File: src/rtl/uart_rx_oversampler.sv
// UART receiver: 16x oversampled serial line, 3-sample majority vote per bit,
// optional parity and one stop bit, parallel word with valid/error flags.
module uart_rx_oversampler #(
  parameter int unsigned DATA_WIDTH = 8,
  parameter bit          PARITY_ODD = 1'b0
) (
  input  logic                  CLK,
  input  logic                  RST,
  input  logic                  RXD,
  input  logic                  RX_tick,
  input  logic                  PARITY_EN,
  output logic [DATA_WIDTH-1:0] RXDATA,
  output logic                  VALID_RX,
  output logic                  PARITY_ERROR,
  output logic                  STOP_ERROR,
  output logic                  busy
);

  localparam int unsigned BitCntW = (DATA_WIDTH > 1) ? $clog2(DATA_WIDTH) : 1;
  localparam logic [BitCntW-1:0] LastBit = BitCntW'(DATA_WIDTH - 1);

  typedef enum logic [2:0] {StIdle, StStart, StData, StParity, StStop} state_e;

  state_e                state_q, state_d;
  logic                  rxd_meta_q, rxd_sync_q;
  logic [3:0]            tick_cnt_q, tick_cnt_d;
  logic [BitCntW-1:0]    bit_cnt_q, bit_cnt_d;
  logic [2:0]            samples_q, samples_d;
  logic [DATA_WIDTH-1:0] shift_q, shift_d;
  logic                  par_en_q, par_en_d;
  logic                  par_fail_q, par_fail_d;
  logic [DATA_WIDTH-1:0] rxdata_q, rxdata_d;
  logic                  valid_q, valid_d;
  logic                  perr_q, perr_d;
  logic                  serr_q, serr_d;
  logic                  maj;
  logic                  slot_sample, slot_end;

  // Third vote is the live synced value on the decision tick itself.
  assign maj = (samples_q[1] & samples_q[0]) | (samples_q[1] & rxd_sync_q) |
               (samples_q[0] & rxd_sync_q);
  assign slot_sample = (tick_cnt_q == 4'd13) || (tick_cnt_q == 4'd14);
  assign slot_end    = (tick_cnt_q == 4'd15);

  always_ff @(posedge CLK or negedge RST) begin
    if (!RST) begin
      rxd_meta_q <= 1'b1;
      rxd_sync_q <= 1'b1;
    end else begin
      rxd_meta_q <= RXD;
      rxd_sync_q <= rxd_meta_q;
    end
  end

  always_comb begin
    state_d    = state_q;
    tick_cnt_d = tick_cnt_q;
    bit_cnt_d  = bit_cnt_q;
    samples_d  = samples_q;
    shift_d    = shift_q;
    par_en_d   = par_en_q;
    par_fail_d = par_fail_q;
    rxdata_d   = rxdata_q;
    perr_d     = perr_q;
    serr_d     = serr_q;
    valid_d    = 1'b0;
    if (RX_tick) begin
      unique case (state_q)
        StIdle: begin
          if (!rxd_sync_q) begin
            state_d    = StStart;
            tick_cnt_d = 4'd0;
          end
        end
        StStart: begin
          tick_cnt_d = tick_cnt_q + 4'd1;
          if (tick_cnt_q == 4'd7 || tick_cnt_q == 4'd8) begin
            samples_d = {samples_q[1:0], rxd_sync_q};
          end
          if (tick_cnt_q == 4'd9) begin
            if (maj) begin
              state_d = StIdle;
            end else begin
              state_d    = StData;
              tick_cnt_d = 4'd0;
              bit_cnt_d  = '0;
              par_en_d   = PARITY_EN;
              par_fail_d = 1'b0;
            end
          end
        end
        StData: begin
          tick_cnt_d = tick_cnt_q + 4'd1;
          if (slot_sample) samples_d = {samples_q[1:0], rxd_sync_q};
          if (slot_end) begin
            shift_d   = {maj, shift_q[DATA_WIDTH-1:1]};
            bit_cnt_d = bit_cnt_q + 1'b1;
            if (bit_cnt_q == LastBit) state_d = par_en_q ? StParity : StStop;
          end
        end
        StParity: begin
          tick_cnt_d = tick_cnt_q + 4'd1;
          if (slot_sample) samples_d = {samples_q[1:0], rxd_sync_q};
          if (slot_end) begin
            par_fail_d = ((^shift_q) ^ maj) != PARITY_ODD;
            state_d    = StStop;
          end
        end
        StStop: begin
          tick_cnt_d = tick_cnt_q + 4'd1;
          if (slot_sample) samples_d = {samples_q[1:0], rxd_sync_q};
          // Return to idle mid-stop so the next start edge is caught with margin.
          if (slot_end) begin
            state_d  = StIdle;
            rxdata_d = shift_q;
            perr_d   = par_fail_q;
            serr_d   = ~maj;
            valid_d  = ~par_fail_q & maj;
          end
        end
        default: state_d = StIdle;
      endcase
    end
  end

  always_ff @(posedge CLK or negedge RST) begin
    if (!RST) begin
      state_q    <= StIdle;
      tick_cnt_q <= 4'd0;
      bit_cnt_q  <= '0;
      samples_q  <= 3'b111;
      shift_q    <= '0;
      par_en_q   <= 1'b0;
      par_fail_q <= 1'b0;
      rxdata_q   <= '0;
      valid_q    <= 1'b0;
      perr_q     <= 1'b0;
      serr_q     <= 1'b0;
    end else begin
      state_q    <= state_d;
      tick_cnt_q <= tick_cnt_d;
      bit_cnt_q  <= bit_cnt_d;
      samples_q  <= samples_d;
      shift_q    <= shift_d;
      par_en_q   <= par_en_d;
      par_fail_q <= par_fail_d;
      rxdata_q   <= rxdata_d;
      valid_q    <= valid_d;
      perr_q     <= perr_d;
      serr_q     <= serr_d;
    end
  end

  assign RXDATA       = rxdata_q;
  assign VALID_RX     = valid_q;
  assign PARITY_ERROR = perr_q;
  assign STOP_ERROR   = serr_q;
  assign busy         = (state_q != StIdle);

endmodule
File: config.mk
export PLATFORM = ihp-sg13g2
export DESIGN_NAME = uart_rx_oversampler
export DESIGN_NICKNAME = d
export VERILOG_FILES = /design/src/rtl/uart_rx_oversampler.sv
export SDC_FILE = /design/constraint.sdc
export NUM_CORES = 1
export LEC_CHECK = 0
export BUFFER_PORTS_ARGS = -buffer_cell sg13g2_buf_2
export CORE_MARGIN = 24
export CORE_UTILIZATION = 58
export DETAILED_ROUTE_END_ITERATION = 16
export PLACE_DENSITY = 0.8
export SYNTH_ARGS = -nofsm -noshare
export SYNTH_HDL_FRONTEND = slang
export SYNTH_SLANG_ARGS = --single-unit
File: constraint.sdc
create_clock -name CLK -period 1.72 [get_ports CLK]
set_input_delay 0 -clock CLK [delete_from_list [all_inputs] [get_ports CLK]]
set_output_delay 0 -clock CLK [all_outputs]
set_load 0.005 [all_outputs]
# Yosys cells after proc, flatten, opt, wreduce, memory -nomap -nowiden
# Cells that the tools add are included.
totals:
  register_bits: 35
  latch_bits: 0
  ramBits: 0
  mem_bits_ro: 0
  output_inout_bits: 12
  mem_count: 0
op_classes:
  n_addsub: 2
  n_mul: 0
  div: 0
  magnitude_cmp: 0
  n_eq_ne: 20
  shift: 0
  mux: 27
  bitwise: 9
  reduce_logical: 18
ops:
  columns: ["operator", "count"]
  rows:
  - ["$mux W3", 10]
  - ["$eq A4 B4 Y1 const B", 5]
  - ["$ne A2 B2 Y1 const B", 8]
  - ["$pmux W3 S5", 1]
  - ["$mux W4", 3]
  - ["$pmux W4 S3", 1]
  - ["$reduce_and A5 Y1", 2]
  - ["$reduce_and A3 Y1", 3]
  - ["$reduce_and A4 Y1", 2]
  - ["$reduce_xor A8 Y1", 1]
  - ["$reduce_and A7 Y1", 1]
  - ["$eq A3 B2 Y1 const B", 2]
  - ["$eq A3 B3 Y1 const B", 2]
  - ["$mux W1", 6]
  - ["$mux W2", 3]
  - ["$pmux W3 S2", 1]
  - ["$reduce_bool A2 Y1", 3]
  - ["$reduce_bool A3 Y1", 2]
  - ["$add A4 B1 Y4 const B", 1]
  - ["$and A1 B1 Y1", 4]
  - ["$eq A4 B3 Y1 const B", 1]
  - ["$pmux W2 S2", 1]
  - ["$add A3 B1 Y3 const B", 1]
  - ["$eq A3 B1 Y1 const B", 1]
  - ["other kinds (8)", 11]

# Logic depth before layout (Yosys ltp)
# Gate-level depths: netlist of run 1.
logic_depth:
  word_depth: 7
  mapped_depth: 7
  depth_no_buf: 5

# Least setup slack after synthesis of run 1
# Ideal clock, no wire load.
synth_path:
  path_type: "reg-to-reg"
  from: "reg state_q[0]"
  to: "reg bit_cnt_q[1]"
  setup_ns: 0.117
  t_arrival_ns: 1.081
  t_required_ns: 1.603
  setup_slack_ns: 0.522
  stages_incl_launch_ff: 7
  n_path_buf: 1
  period_less_slack_ns: 1.198
  path_cell_list: "dfrbpq_1 buf_8 nor2b_2 nand4_1 a221oi_1 and4_1 a21o_1"
synth_between:
  elab_chain_len: 3
synth_lines:
  columns: ["element", "line", "rtl"]
  rows:
  - ["start: declaration", "24", "state_e state_q, state_d;"]
  - ["start signal: assignment", "128", "state_q <= StIdle;"]
  - ["start signal: assignment", "140", "state_q <= state_d;"]
  - ["$eq A3 B1 Y1 or $eq A3 B2 Y1 (tied branches)", "68", "unique case (state_q)"]
  - ["$ne A2 B2 Y1 (no source line) or $reduce_bool A2 Y1 (tied branches)", null, null]
  - ["$reduce_and A5 Y1 (no source line)", null, null]
  - ["end signal: assignment", "142", "bit_cnt_q <= bit_cnt_d;"]
  - ["end: declaration", "27", "logic [BitCntW-1:0] bit_cnt_q, bit_cnt_d;"]
# Several ways; a longest one is shown, not always the timed one.
# A chain may end at the register's enable or synchronous reset.

# Worst setup path after layout of run 1
layout_path:
  from: "reg tick_cnt_q[0]"
  to: "reg bit_cnt_q[1]"
layout_between:
  elab_chain_len: 3
layout_lines:
  columns: ["element", "line", "rtl"]
  rows:
  - ["start: declaration", "26", "logic [3:0] tick_cnt_q, tick_cnt_d;"]
  - ["start signal: assignment", "141", "tick_cnt_q <= tick_cnt_d;"]
  - ["$eq A4 B4 Y1, on equally long branches", "80, 43", null]
  - ["$ne A2 B2 Y1 (no source line)", null, null]
  - ["$reduce_and A5 Y1 (no source line) *", null, null]
# Mark *: on every way between the ends. The rest lies on a longest branch, timed or not.

==> metrics, run 1 <==
critical path class reg2reg; max cap viols 0; fraction of layout cells with a size suffix above 1 0.1415; R2R Path Start tick_cnt_q[0]; I/O pin count 17; DRC Markers 0; final worst slack 0.2386 ns; outcome complete, no violations; vias in the first global route 1355; Max Root-Sink Buffers 2; first-pass iteration count of the detailed router 4; Cell Rows 19; CP cell instances and2_1 -> nand4_1 -> a221oi_1 -> and4_1 -> a21o_1; placed cells 189; setup violators final 0; total grt overflow 0; most frequent cells in the layout dfrbpq_1, mux2_1, buf_2; I/O Buffers 16; Die Span Y 122.9 µm; Worst setup EP type flip-flop; max-fanout violation count 0; commonest non-fill, non-tap cell in the layout dfrbpq_1; Post-Synthesis Cells 170; Wirelength per Cell 25.20 µm; Worst Hold Class in2async; first-pass GRT wire length 8474 µm; Vias 1313; slowest cell on the critical path a221oi_1; CP startpoint kind flip-flop; beginning of the critical path tick_cnt_q[0]; width of the die 122.9 µm; Max-slew headroom 0.8629; r2r setup slk 0.24 ns; maximum vdd ir drop 7.803 mV; pwr/cell area 670.7 mW/mm²; routed length on Metal2 2724 µm; clock root buffer buf_4; largest net degree at the start of global routing 9; H-tree levels 3; initial antenna violation count 0; worst reg2reg path depth 5; Final Hold Viols 0; CTS buffer count 9; Detail Route Antenna Nets 0; DIE AREA 0.01511 mm²; Max FO, Critical Path 8; ant diodes 0; Crit path buffers/inverters 0; CORE AREA 0.005378 mm²; fmax 675.0 MHz; ys flop type dfrbpq_1; post-synthesis register bit count 35; gr usage total 0.04956; area growth from synthesis to layout 8.468%; sequential share of the synthesized area 0.5265; clock slew at reported path FFs 0.04 ns; placed wire-length estimate 3997 µm; vias per inst 6.405; final hold slack 0.009470 ns; min cycle time layout 1.481 ns; Util after Layout 0.6569; Worst Max-Slew Pin Slew 0.3438 ns; fin crit share 0.8613; Total Neg Setup Slack 0 ns; reg2reg end bit_cnt_q[1]; DRT iter0 DRCs 155; Metal3 wire length 2300 µm; P_leak 137.0 nW; delay-heaviest family, CP simple AND/OR/NAND/NOR gates; Synth warnings 1; Cell variety after synth 30; tapcell count 0; syn_nets 175; minimum setup slack after placement 0.2719 ns; Synth Cell Area 0.003257 mm²; Worst-Skew Late Latency 0.22 ns; Clock Skew 0.006335 ns; Metal4 routed WL 142 µm; Worst path depth 5; post-CTS setup buffer count 0; slowest cell delay on critical path 0.36 ns; Synth Area per Inst 19.16 µm²; CTS tree built; Final Wtd Congestion 0.5408; worst setup path endpoint bit_cnt_q[1]; CTS Sinks 35; Crit path required time 1.82 ns; initial core utilization 0.6056; RSZ-0062 raised after global routing no; Routed WL 5167 µm; Finished Layout Cells 205; Nets 207; Final Max Slew Viols 0; worst path arrival time 1.58 ns
## synthesized netlist by cell type, drive strengths merged (4+ instances only)
| cell type | count | share of area |
|---|---|---|
| a21o | 4 | 0.016 |
| a21oi | 12 | 0.033 |
| and2 | 6 | 0.017 |
| and4 | 4 | 0.018 |
| buf | 8 | 0.043 |
| dfrbpq | 35 | 0.53 |
| inv | 10 | 0.017 |
| mux2 | 21 | 0.12 |
| nand2 | 5 | 0.011 |
| nand3 | 6 | 0.017 |
| nand4 | 7 | 0.023 |
| nor2 | 12 | 0.027 |
| nor2b | 5 | 0.016 |
| nor3 | 5 | 0.014 |
| o21ai | 12 | 0.033 |
| xnor2 | 8 | 0.036 |
## what timing repair did
action	CTS	global route
hold buffers	2	0
endpoints found under the hold margin	2	0
resized for setup	0	0
endpoints found under the setup margin	0	0
## where the power goes
group / internal, W / total, W / switching, W
Combinational: 0.000245 / 0.000550 / 0.000305
Clock: 0.000200 / 0.000393 / 0.000193
Sequential: 0.00130 / 0.00143 / 0.000122
Total: 0.00175 / 0.00237 / 0.000620
## cell type report
class	instances	area [µm²]
Multi-Input combinational cell	117	1346
Fill cell	246	1845
Timing Repair Buffer	29	257.6
Sequential cell	35	1715
Clock buffer	9	130.6
Clock inverter	5	27.22
Inverter	10	56.25
## metrics by stage
step,cell area [µm²],power (W)
after floorplan,3257,0.001909
after global placement,3342,0.001944
after detailed placement,3342,0.001974
after CTS,3533,0.002367
after global routing,3533,0.002496
final,3533,0.002369
## worst min-delay path by stage
| stage | startpoint | to | slack, ns |
|---|---|---|---|
| after floorplan | RXD | rxd_meta_q | 0.05 |
| after global placement | RXD | rxd_meta_q | 0.11 |
| after detailed placement | RXD | rxd_meta_q | 0.11 |
| after CTS | RST | rxd_meta_q | 0.009 |
| after global routing | RST | rxd_meta_q | 0.0004 |
| final | RST | rxd_meta_q | 0.009 |
## flip-flops by register name (all words and copies together), names as in the netlist
signal and count:
par_fail_q 1, rxd_meta_q 1, PARITY_ERROR 1, RXDATA 8, STOP_ERROR 1, VALID_RX 1
rxd_sync_q 1, state_q 3, shift_q 8, samples_q 2, bit_cnt_q 3, par_en_q 1
tick_cnt_q 4
## logic make-up after synthesis
family	count (synthesis)	synth area share
DFF	35	0.5265
AOI/OAI and AO/OA	30	0.09024
buffers and inverters	18	0.06017
muxes	21	0.1170
and+or+nand+nor	57	0.1660
xor gates and xnor gates	9	0.04011
## routing by layer
layer   track usage  up-vias  part of all wire
Metal5            0        -                 0
Metal3      0.07396       32              0.45
Metal2       0.1291      590              0.53
Metal4     0.002116        0             0.027
Metal1            -      691                 -
## worst reg2reg max path: cells and delay by family, from the launching register on
family             cells  stage delay, ns
AOI/OAI and AO/OA      2            0.45
and+or+nand+nor        3            0.66
DFF                    1            0.26
Power figures use the tool's default switching activity.
==> inputs of run 2 (changes only) <==
==> constraint.sdc (replaced) <==
create_clock -name CLK -period 1.44 [get_ports CLK]
set_input_delay 0 -clock CLK [delete_from_list [all_inputs] [get_ports CLK]]
set_output_delay 0 -clock CLK [all_outputs]
set_load 0.005 [all_outputs]
==> metrics, run 2 (synthesized netlist as in run 1, its figures left out) <==
worst path arrival time 1.42 ns; P_leak 133.7 nW; total grt overflow 0; Worst path depth 4; CTS Sinks 35; clock root buffer buf_4; Placed Area 0.003413 mm²; Routed WL 5394 µm; Internal 0.002104 W; Worst Max-Slew Pin Slew 0.3394 ns; Worst setup EP type flip-flop; DIE AREA 0.01511 mm²; DRC Markers 0; Nets 212; vias in the first global route 1441; Final Max Slew Viols 0; GRT Max-Usage Layer Metal2; area growth from synthesis to layout 10.64%; placed wire-length estimate 4102 µm; delay-heaviest family, CP simple AND/OR/NAND/NOR gates; Finished Layout Cells 210; setup violators final 0; placed cells 194; Wirelength per Cell 25.69 µm; RSZ-0062 raised after global routing no; # resized after CTS 0; DRT iter0 DRCs 180; Total Neg Setup Slack 0 ns; CP startpoint kind flip-flop; initial antenna violation count 0; vias per inst 6.624; width of the die 122.9 µm; Clock Skew 0.007622 ns; Design Area, Final 0.003603 mm²; CP cell instances and4_1 -> nand4_1 -> buf_8 -> mux2_1; Metal2 Use GR 0.1239; clock slew at reported path FFs 0.04 ns; H-tree levels 3; final total power 0.002855 W; Flop pwr share 0.597; GR Layer Usage Metal4 0; Worst Hold Class in2async; most frequent cells in the layout dfrbpq_1, mux2_1, buf_2; fin crit share 0.9171; CTS tree built; Crit path buffers/inverters 1; Comb pwr share 0.241; net load switching power 0.0007505 W; first-pass iteration count of the detailed router 4; gr usage total 0.05160; Cell Rows 19; maximum vdd ir drop 8.248 mV; commonest non-fill, non-tap cell in the layout dfrbpq_1; CORE AREA 0.005378 mm²; min cycle time layout 1.321 ns; initial core utilization 0.6056; Detail Route Antenna Nets 0; Max FO, Critical Path 8; max-fanout violation count 0; worst reg2reg path depth 4; critical path class reg2reg; max cap viols 0; pwr/cell area 792.3 mW/mm²; outcome complete, no violations; ant diodes 0; slowest cell on the critical path nand4_1; fmax 757.3 MHz; Max Root-Sink Buffers 2; Clk network pwr share 0.163; final hold slack 0.01669 ns; I/O Buffers 16; Crit path required time 1.54 ns; Metal3 Resource Use GR 0.08664; r2r setup slk 0.12 ns; Worst-Skew Late Latency 0.22 ns; Die Span Y 122.9 µm; first-pass GRT wire length 8949 µm; Max-slew headroom 0.8646; tapcell count 0; CTS buffer count 9; I/O pin count 17; Vias 1391; slowest cell delay on critical path 0.34 ns; Switching Share 0.2629; Final Hold Viols 0; fraction of layout cells with a size suffix above 1 0.1524; Final Wtd Congestion 0.5029; largest net degree at the start of global routing 9
## run 2: cell types whose count changed in the layout (fill, tap and decap cells not counted)
| cell | before | now |
|---|---|---|
| buf_8 | 0 | 2 |
| buf_2 | 16 | 17 |
| buf_1 | 11 | 13 |
## run 2: layer usage
metal   wire length (µm)  vias to the layer above
Metal5                 0                        -
Metal4               208                        0
Metal3              2531                       46
Metal2              2654                      643
Metal1                 -                      702
## run 2: layout make-up
type / count / area (µm²)
clock buffer: 9 / 130.6
clock inverter: 5 / 27.22
fill: 250 / 1774
inverter: 10 / 56.25
multi-input combinational: 117 / 1346
sequential: 35 / 1715
timing repair buffer: 34 / 328.4
## run 2: worst paths after layout
path                               startpoint    endpoint
worst max-delay path            tick_cnt_q[1]   RXDATA[2]
worst min-delay path                      RST  shift_q[3]
worst min register to register     rxd_meta_q  rxd_sync_q
worst max register to register  tick_cnt_q[1]   RXDATA[2]
min in group CLK                      RX_tick  state_q[2]
max in group asynchronous                 RST   RXDATA[4]
## run 2: repair_timing
action	CTS	global route
hold buffers	2	0
endpoints found under the hold margin	2	0
setup buffers	0	0
## run 2: stage by stage
| step | utilization | setup WS [ns] |
|---|---|---|
| 3_5_place_dp | 0.6346 | 0.1363 |
| 6_report | 0.6700 | 0.1194 |
| 2_1_floorplan | - | 0.2418 |
| 5_1_grt | 0.6700 | 0.004621 |
| 4_1_cts | 0.6700 | 0.1377 |
| 3_3_place_gp | 0.6346 | 0.2125 |
## run 2: power by group through the flow
stage	sequential [W]	clock [W]	combinational, W
2_1_floorplan	0.00166	0	0.000623
3_3_place_gp	0.00169	0	0.000647
3_5_place_dp	0.00172	0	0.000665
4_1_cts	0.00170	0.000474	0.000675
5_1_grt	0.00172	0.000515	0.000761
6_report	0.00170	0.000465	0.000687
==> inputs of run 3 (changes only) <==
--- a/config.mk
+++ b/config.mk
@@ -7,9 +7,9 @@
 export LEC_CHECK = 0
 export BUFFER_PORTS_ARGS = -buffer_cell sg13g2_buf_2
 export CORE_MARGIN = 24
-export CORE_UTILIZATION = 58
+export CORE_UTILIZATION = 53
 export DETAILED_ROUTE_END_ITERATION = 16
-export PLACE_DENSITY = 0.8
+export PLACE_DENSITY = 0.77
 export SYNTH_ARGS = -nofsm -noshare
 export SYNTH_HDL_FRONTEND = slang
 export SYNTH_SLANG_ARGS = --single-unit
==> constraint.sdc (replaced) <==
create_clock -name CLK -period 1.05 [get_ports CLK]
set_input_delay 0 -clock CLK [delete_from_list [all_inputs] [get_ports CLK]]
set_output_delay 0 -clock CLK [all_outputs]
set_load 0.005 [all_outputs]
==> metrics, run 3 (synthesized netlist as in run 1, its figures left out) <==
Final Hold Viols 0; beginning of the critical path tick_cnt_q[2]; Worst-Skew Late Latency 0.23 ns; Die Span Y 126.4 µm; commonest non-fill, non-tap cell in the layout buf_1; Max Root-Sink Buffers 2; R2R Path Start tick_cnt_q[2]; failing checks negative setup slack; P_leak 143.2 nW; minimum setup slack after placement -0.07973 ns; width of the die 126.4 µm; maximum vdd ir drop 8.416 mV; I/O pin count 17; r2r setup slk -0.08 ns; Metal4 routed WL 412 µm; fmax 885.9 MHz; CTS Sinks 35; max-fanout violation count 0; worst setup path endpoint bit_cnt_q[2]; min cycle time layout 1.129 ns; net load switching power 0.001206 W; Clock Skew 0.01180 ns; Fill cells 257; RSZ-0062 raised after global routing yes; Max FO, Critical Path 4; Final Wtd Congestion 0.4991; DIE AREA 0.01597 mm²; CTS buffer count 9; Flop pwr share 0.519; Worst Hold Class in2reg; Cell Rows 20; clock slew at reported path FFs 0.05 ns; worst path arrival time 1.22 ns; CORE AREA 0.005915 mm²; initial antenna violation count 0; routed length on Metal2 3138 µm; area of the multi-input gates 0.001415 mm²; Metal3 wire length 2502 µm; final hold slack 0.1157 ns; Total Neg Setup Slack -0.4367 ns; Worst Max-Slew Pin Slew 0.2185 ns; Final Max Slew Viols 0; initial core utilization 0.5506; H-tree levels 3; Clk network pwr share 0.152; final worst slack -0.07878 ns; fraction of layout cells with a size suffix above 1 0.2760; fin crit share 1.075; largest net degree at the start of global routing 9; vias in the first global route 1495; HP Start RX_tick; tapcell count 0; placed wire-length estimate 4262 µm; Internal 0.003247 W; FF+latch area 0.001727 mm²; outcome finished, violations left; Detail Route Antenna Nets 0; Switching Share 0.2709; Worst setup EP type flip-flop; gr usage total 0.05217; vias per inst 6.176; CP startpoint kind flip-flop; total grt overflow 0; max cap viols 0; Routed WL 6052 µm; clock root buffer buf_4; pwr/cell area 1073 mW/mm²; ant diodes 0; Comb pwr share 0.329; Placed Area 0.003636 mm²; Nets 250; DRC Markers 0; Wirelength per Cell 24.21 µm; most frequent cells in the layout buf_1, dfrbpq_1, buf_2; Design Area, Final 0.004150 mm²; first-pass iteration count of the detailed router 4; Vias 1544; worst reg2reg path depth 7; DRT iter0 DRCs 166; reg2reg end bit_cnt_q[2]; area growth from synthesis to layout 27.41%; critical path class reg2reg; setup violators final 16; Crit path required time 1.15 ns; Max-slew headroom 0.9128; first-pass GRT wire length 9158 µm; I/O Buffers 16; CTS tree built
## run 3: layout make-up
| class | count | area share |
|---|---|---|
| Sequential cell | 35 | 0.4163 |
| Multi-Input combinational cell | 117 | 0.3411 |
| Timing Repair Buffer | 72 | 0.1863 |
| Clock buffer | 11 | 0.03498 |
| Inverter | 10 | 0.01487 |
| Clock inverter | 5 | 0.006559 |
## run 3: routing by layer
| metal | GRT usage | up-vias | part of all wire |
|---|---|---|---|
| Metal5 | 0 | - | 0 |
| Metal4 | 0.0008811 | 0 | 0.068 |
| Metal3 | 0.07620 | 71 | 0.41 |
| Metal2 | 0.1392 | 689 | 0.52 |
| Metal1 | - | 784 | - |
## run 3: what timing repair did
| action | in CTS | in global routing |
|---|---|---|
| pin swaps | 7 | 9 |
| hold buffers | 3 | 0 |
| endpoints found under the hold margin | 6 | 0 |
| resized for setup | 12 | 22 |
| setup buffers | 10 | 5 |
| endpoints found under the setup margin | 27 | 33 |
| cloned | 0 | 0 |
## run 3: critical path, cell delays in order (launching register included)
cell and delay [ns]:
dfrbpq_2 0.20, buf_1 0.08, nand3_1 0.10, buf_1 0.09
nor4_2 0.15, buf_1 0.14, nand4_1 0.16, nand2b_1 0.08
## run 3: power by group through the flow
stage / clock [W] / combinational (W) / sequential (W)
2_1_floorplan: 0 / 0.000883 / 0.00228
3_3_place_gp: 0 / 0.00107 / 0.00230
3_5_place_dp: 0 / 0.00111 / 0.00232
4_1_cts: 0.000695 / 0.00122 / 0.00230
5_1_grt: 0.000760 / 0.00160 / 0.00234
6_report: 0.000678 / 0.00147 / 0.00231
## run 3: worst min path at each step
| stage | cells after the start | end |
|---|---|---|
| after floorplan | 1 | rxd_meta_q |
| after detailed placement | 2 | rxd_meta_q |
| after global routing | 4 | state_q[2] |
| final | 4 | state_q[2] |
| after global placement | 2 | rxd_meta_q |
| after CTS | 4 | state_q[2] |
## run 3: through the flow
stage          total power (W)  utilization  instances
5_1_grt               0.004697       0.7015        250
3_5_place_dp          0.003430       0.6147        218
6_report              0.004453       0.7015        250
3_3_place_gp          0.003374       0.6147        218
2_1_floorplan         0.003166            -        170
4_1_cts               0.004207       0.6715        246
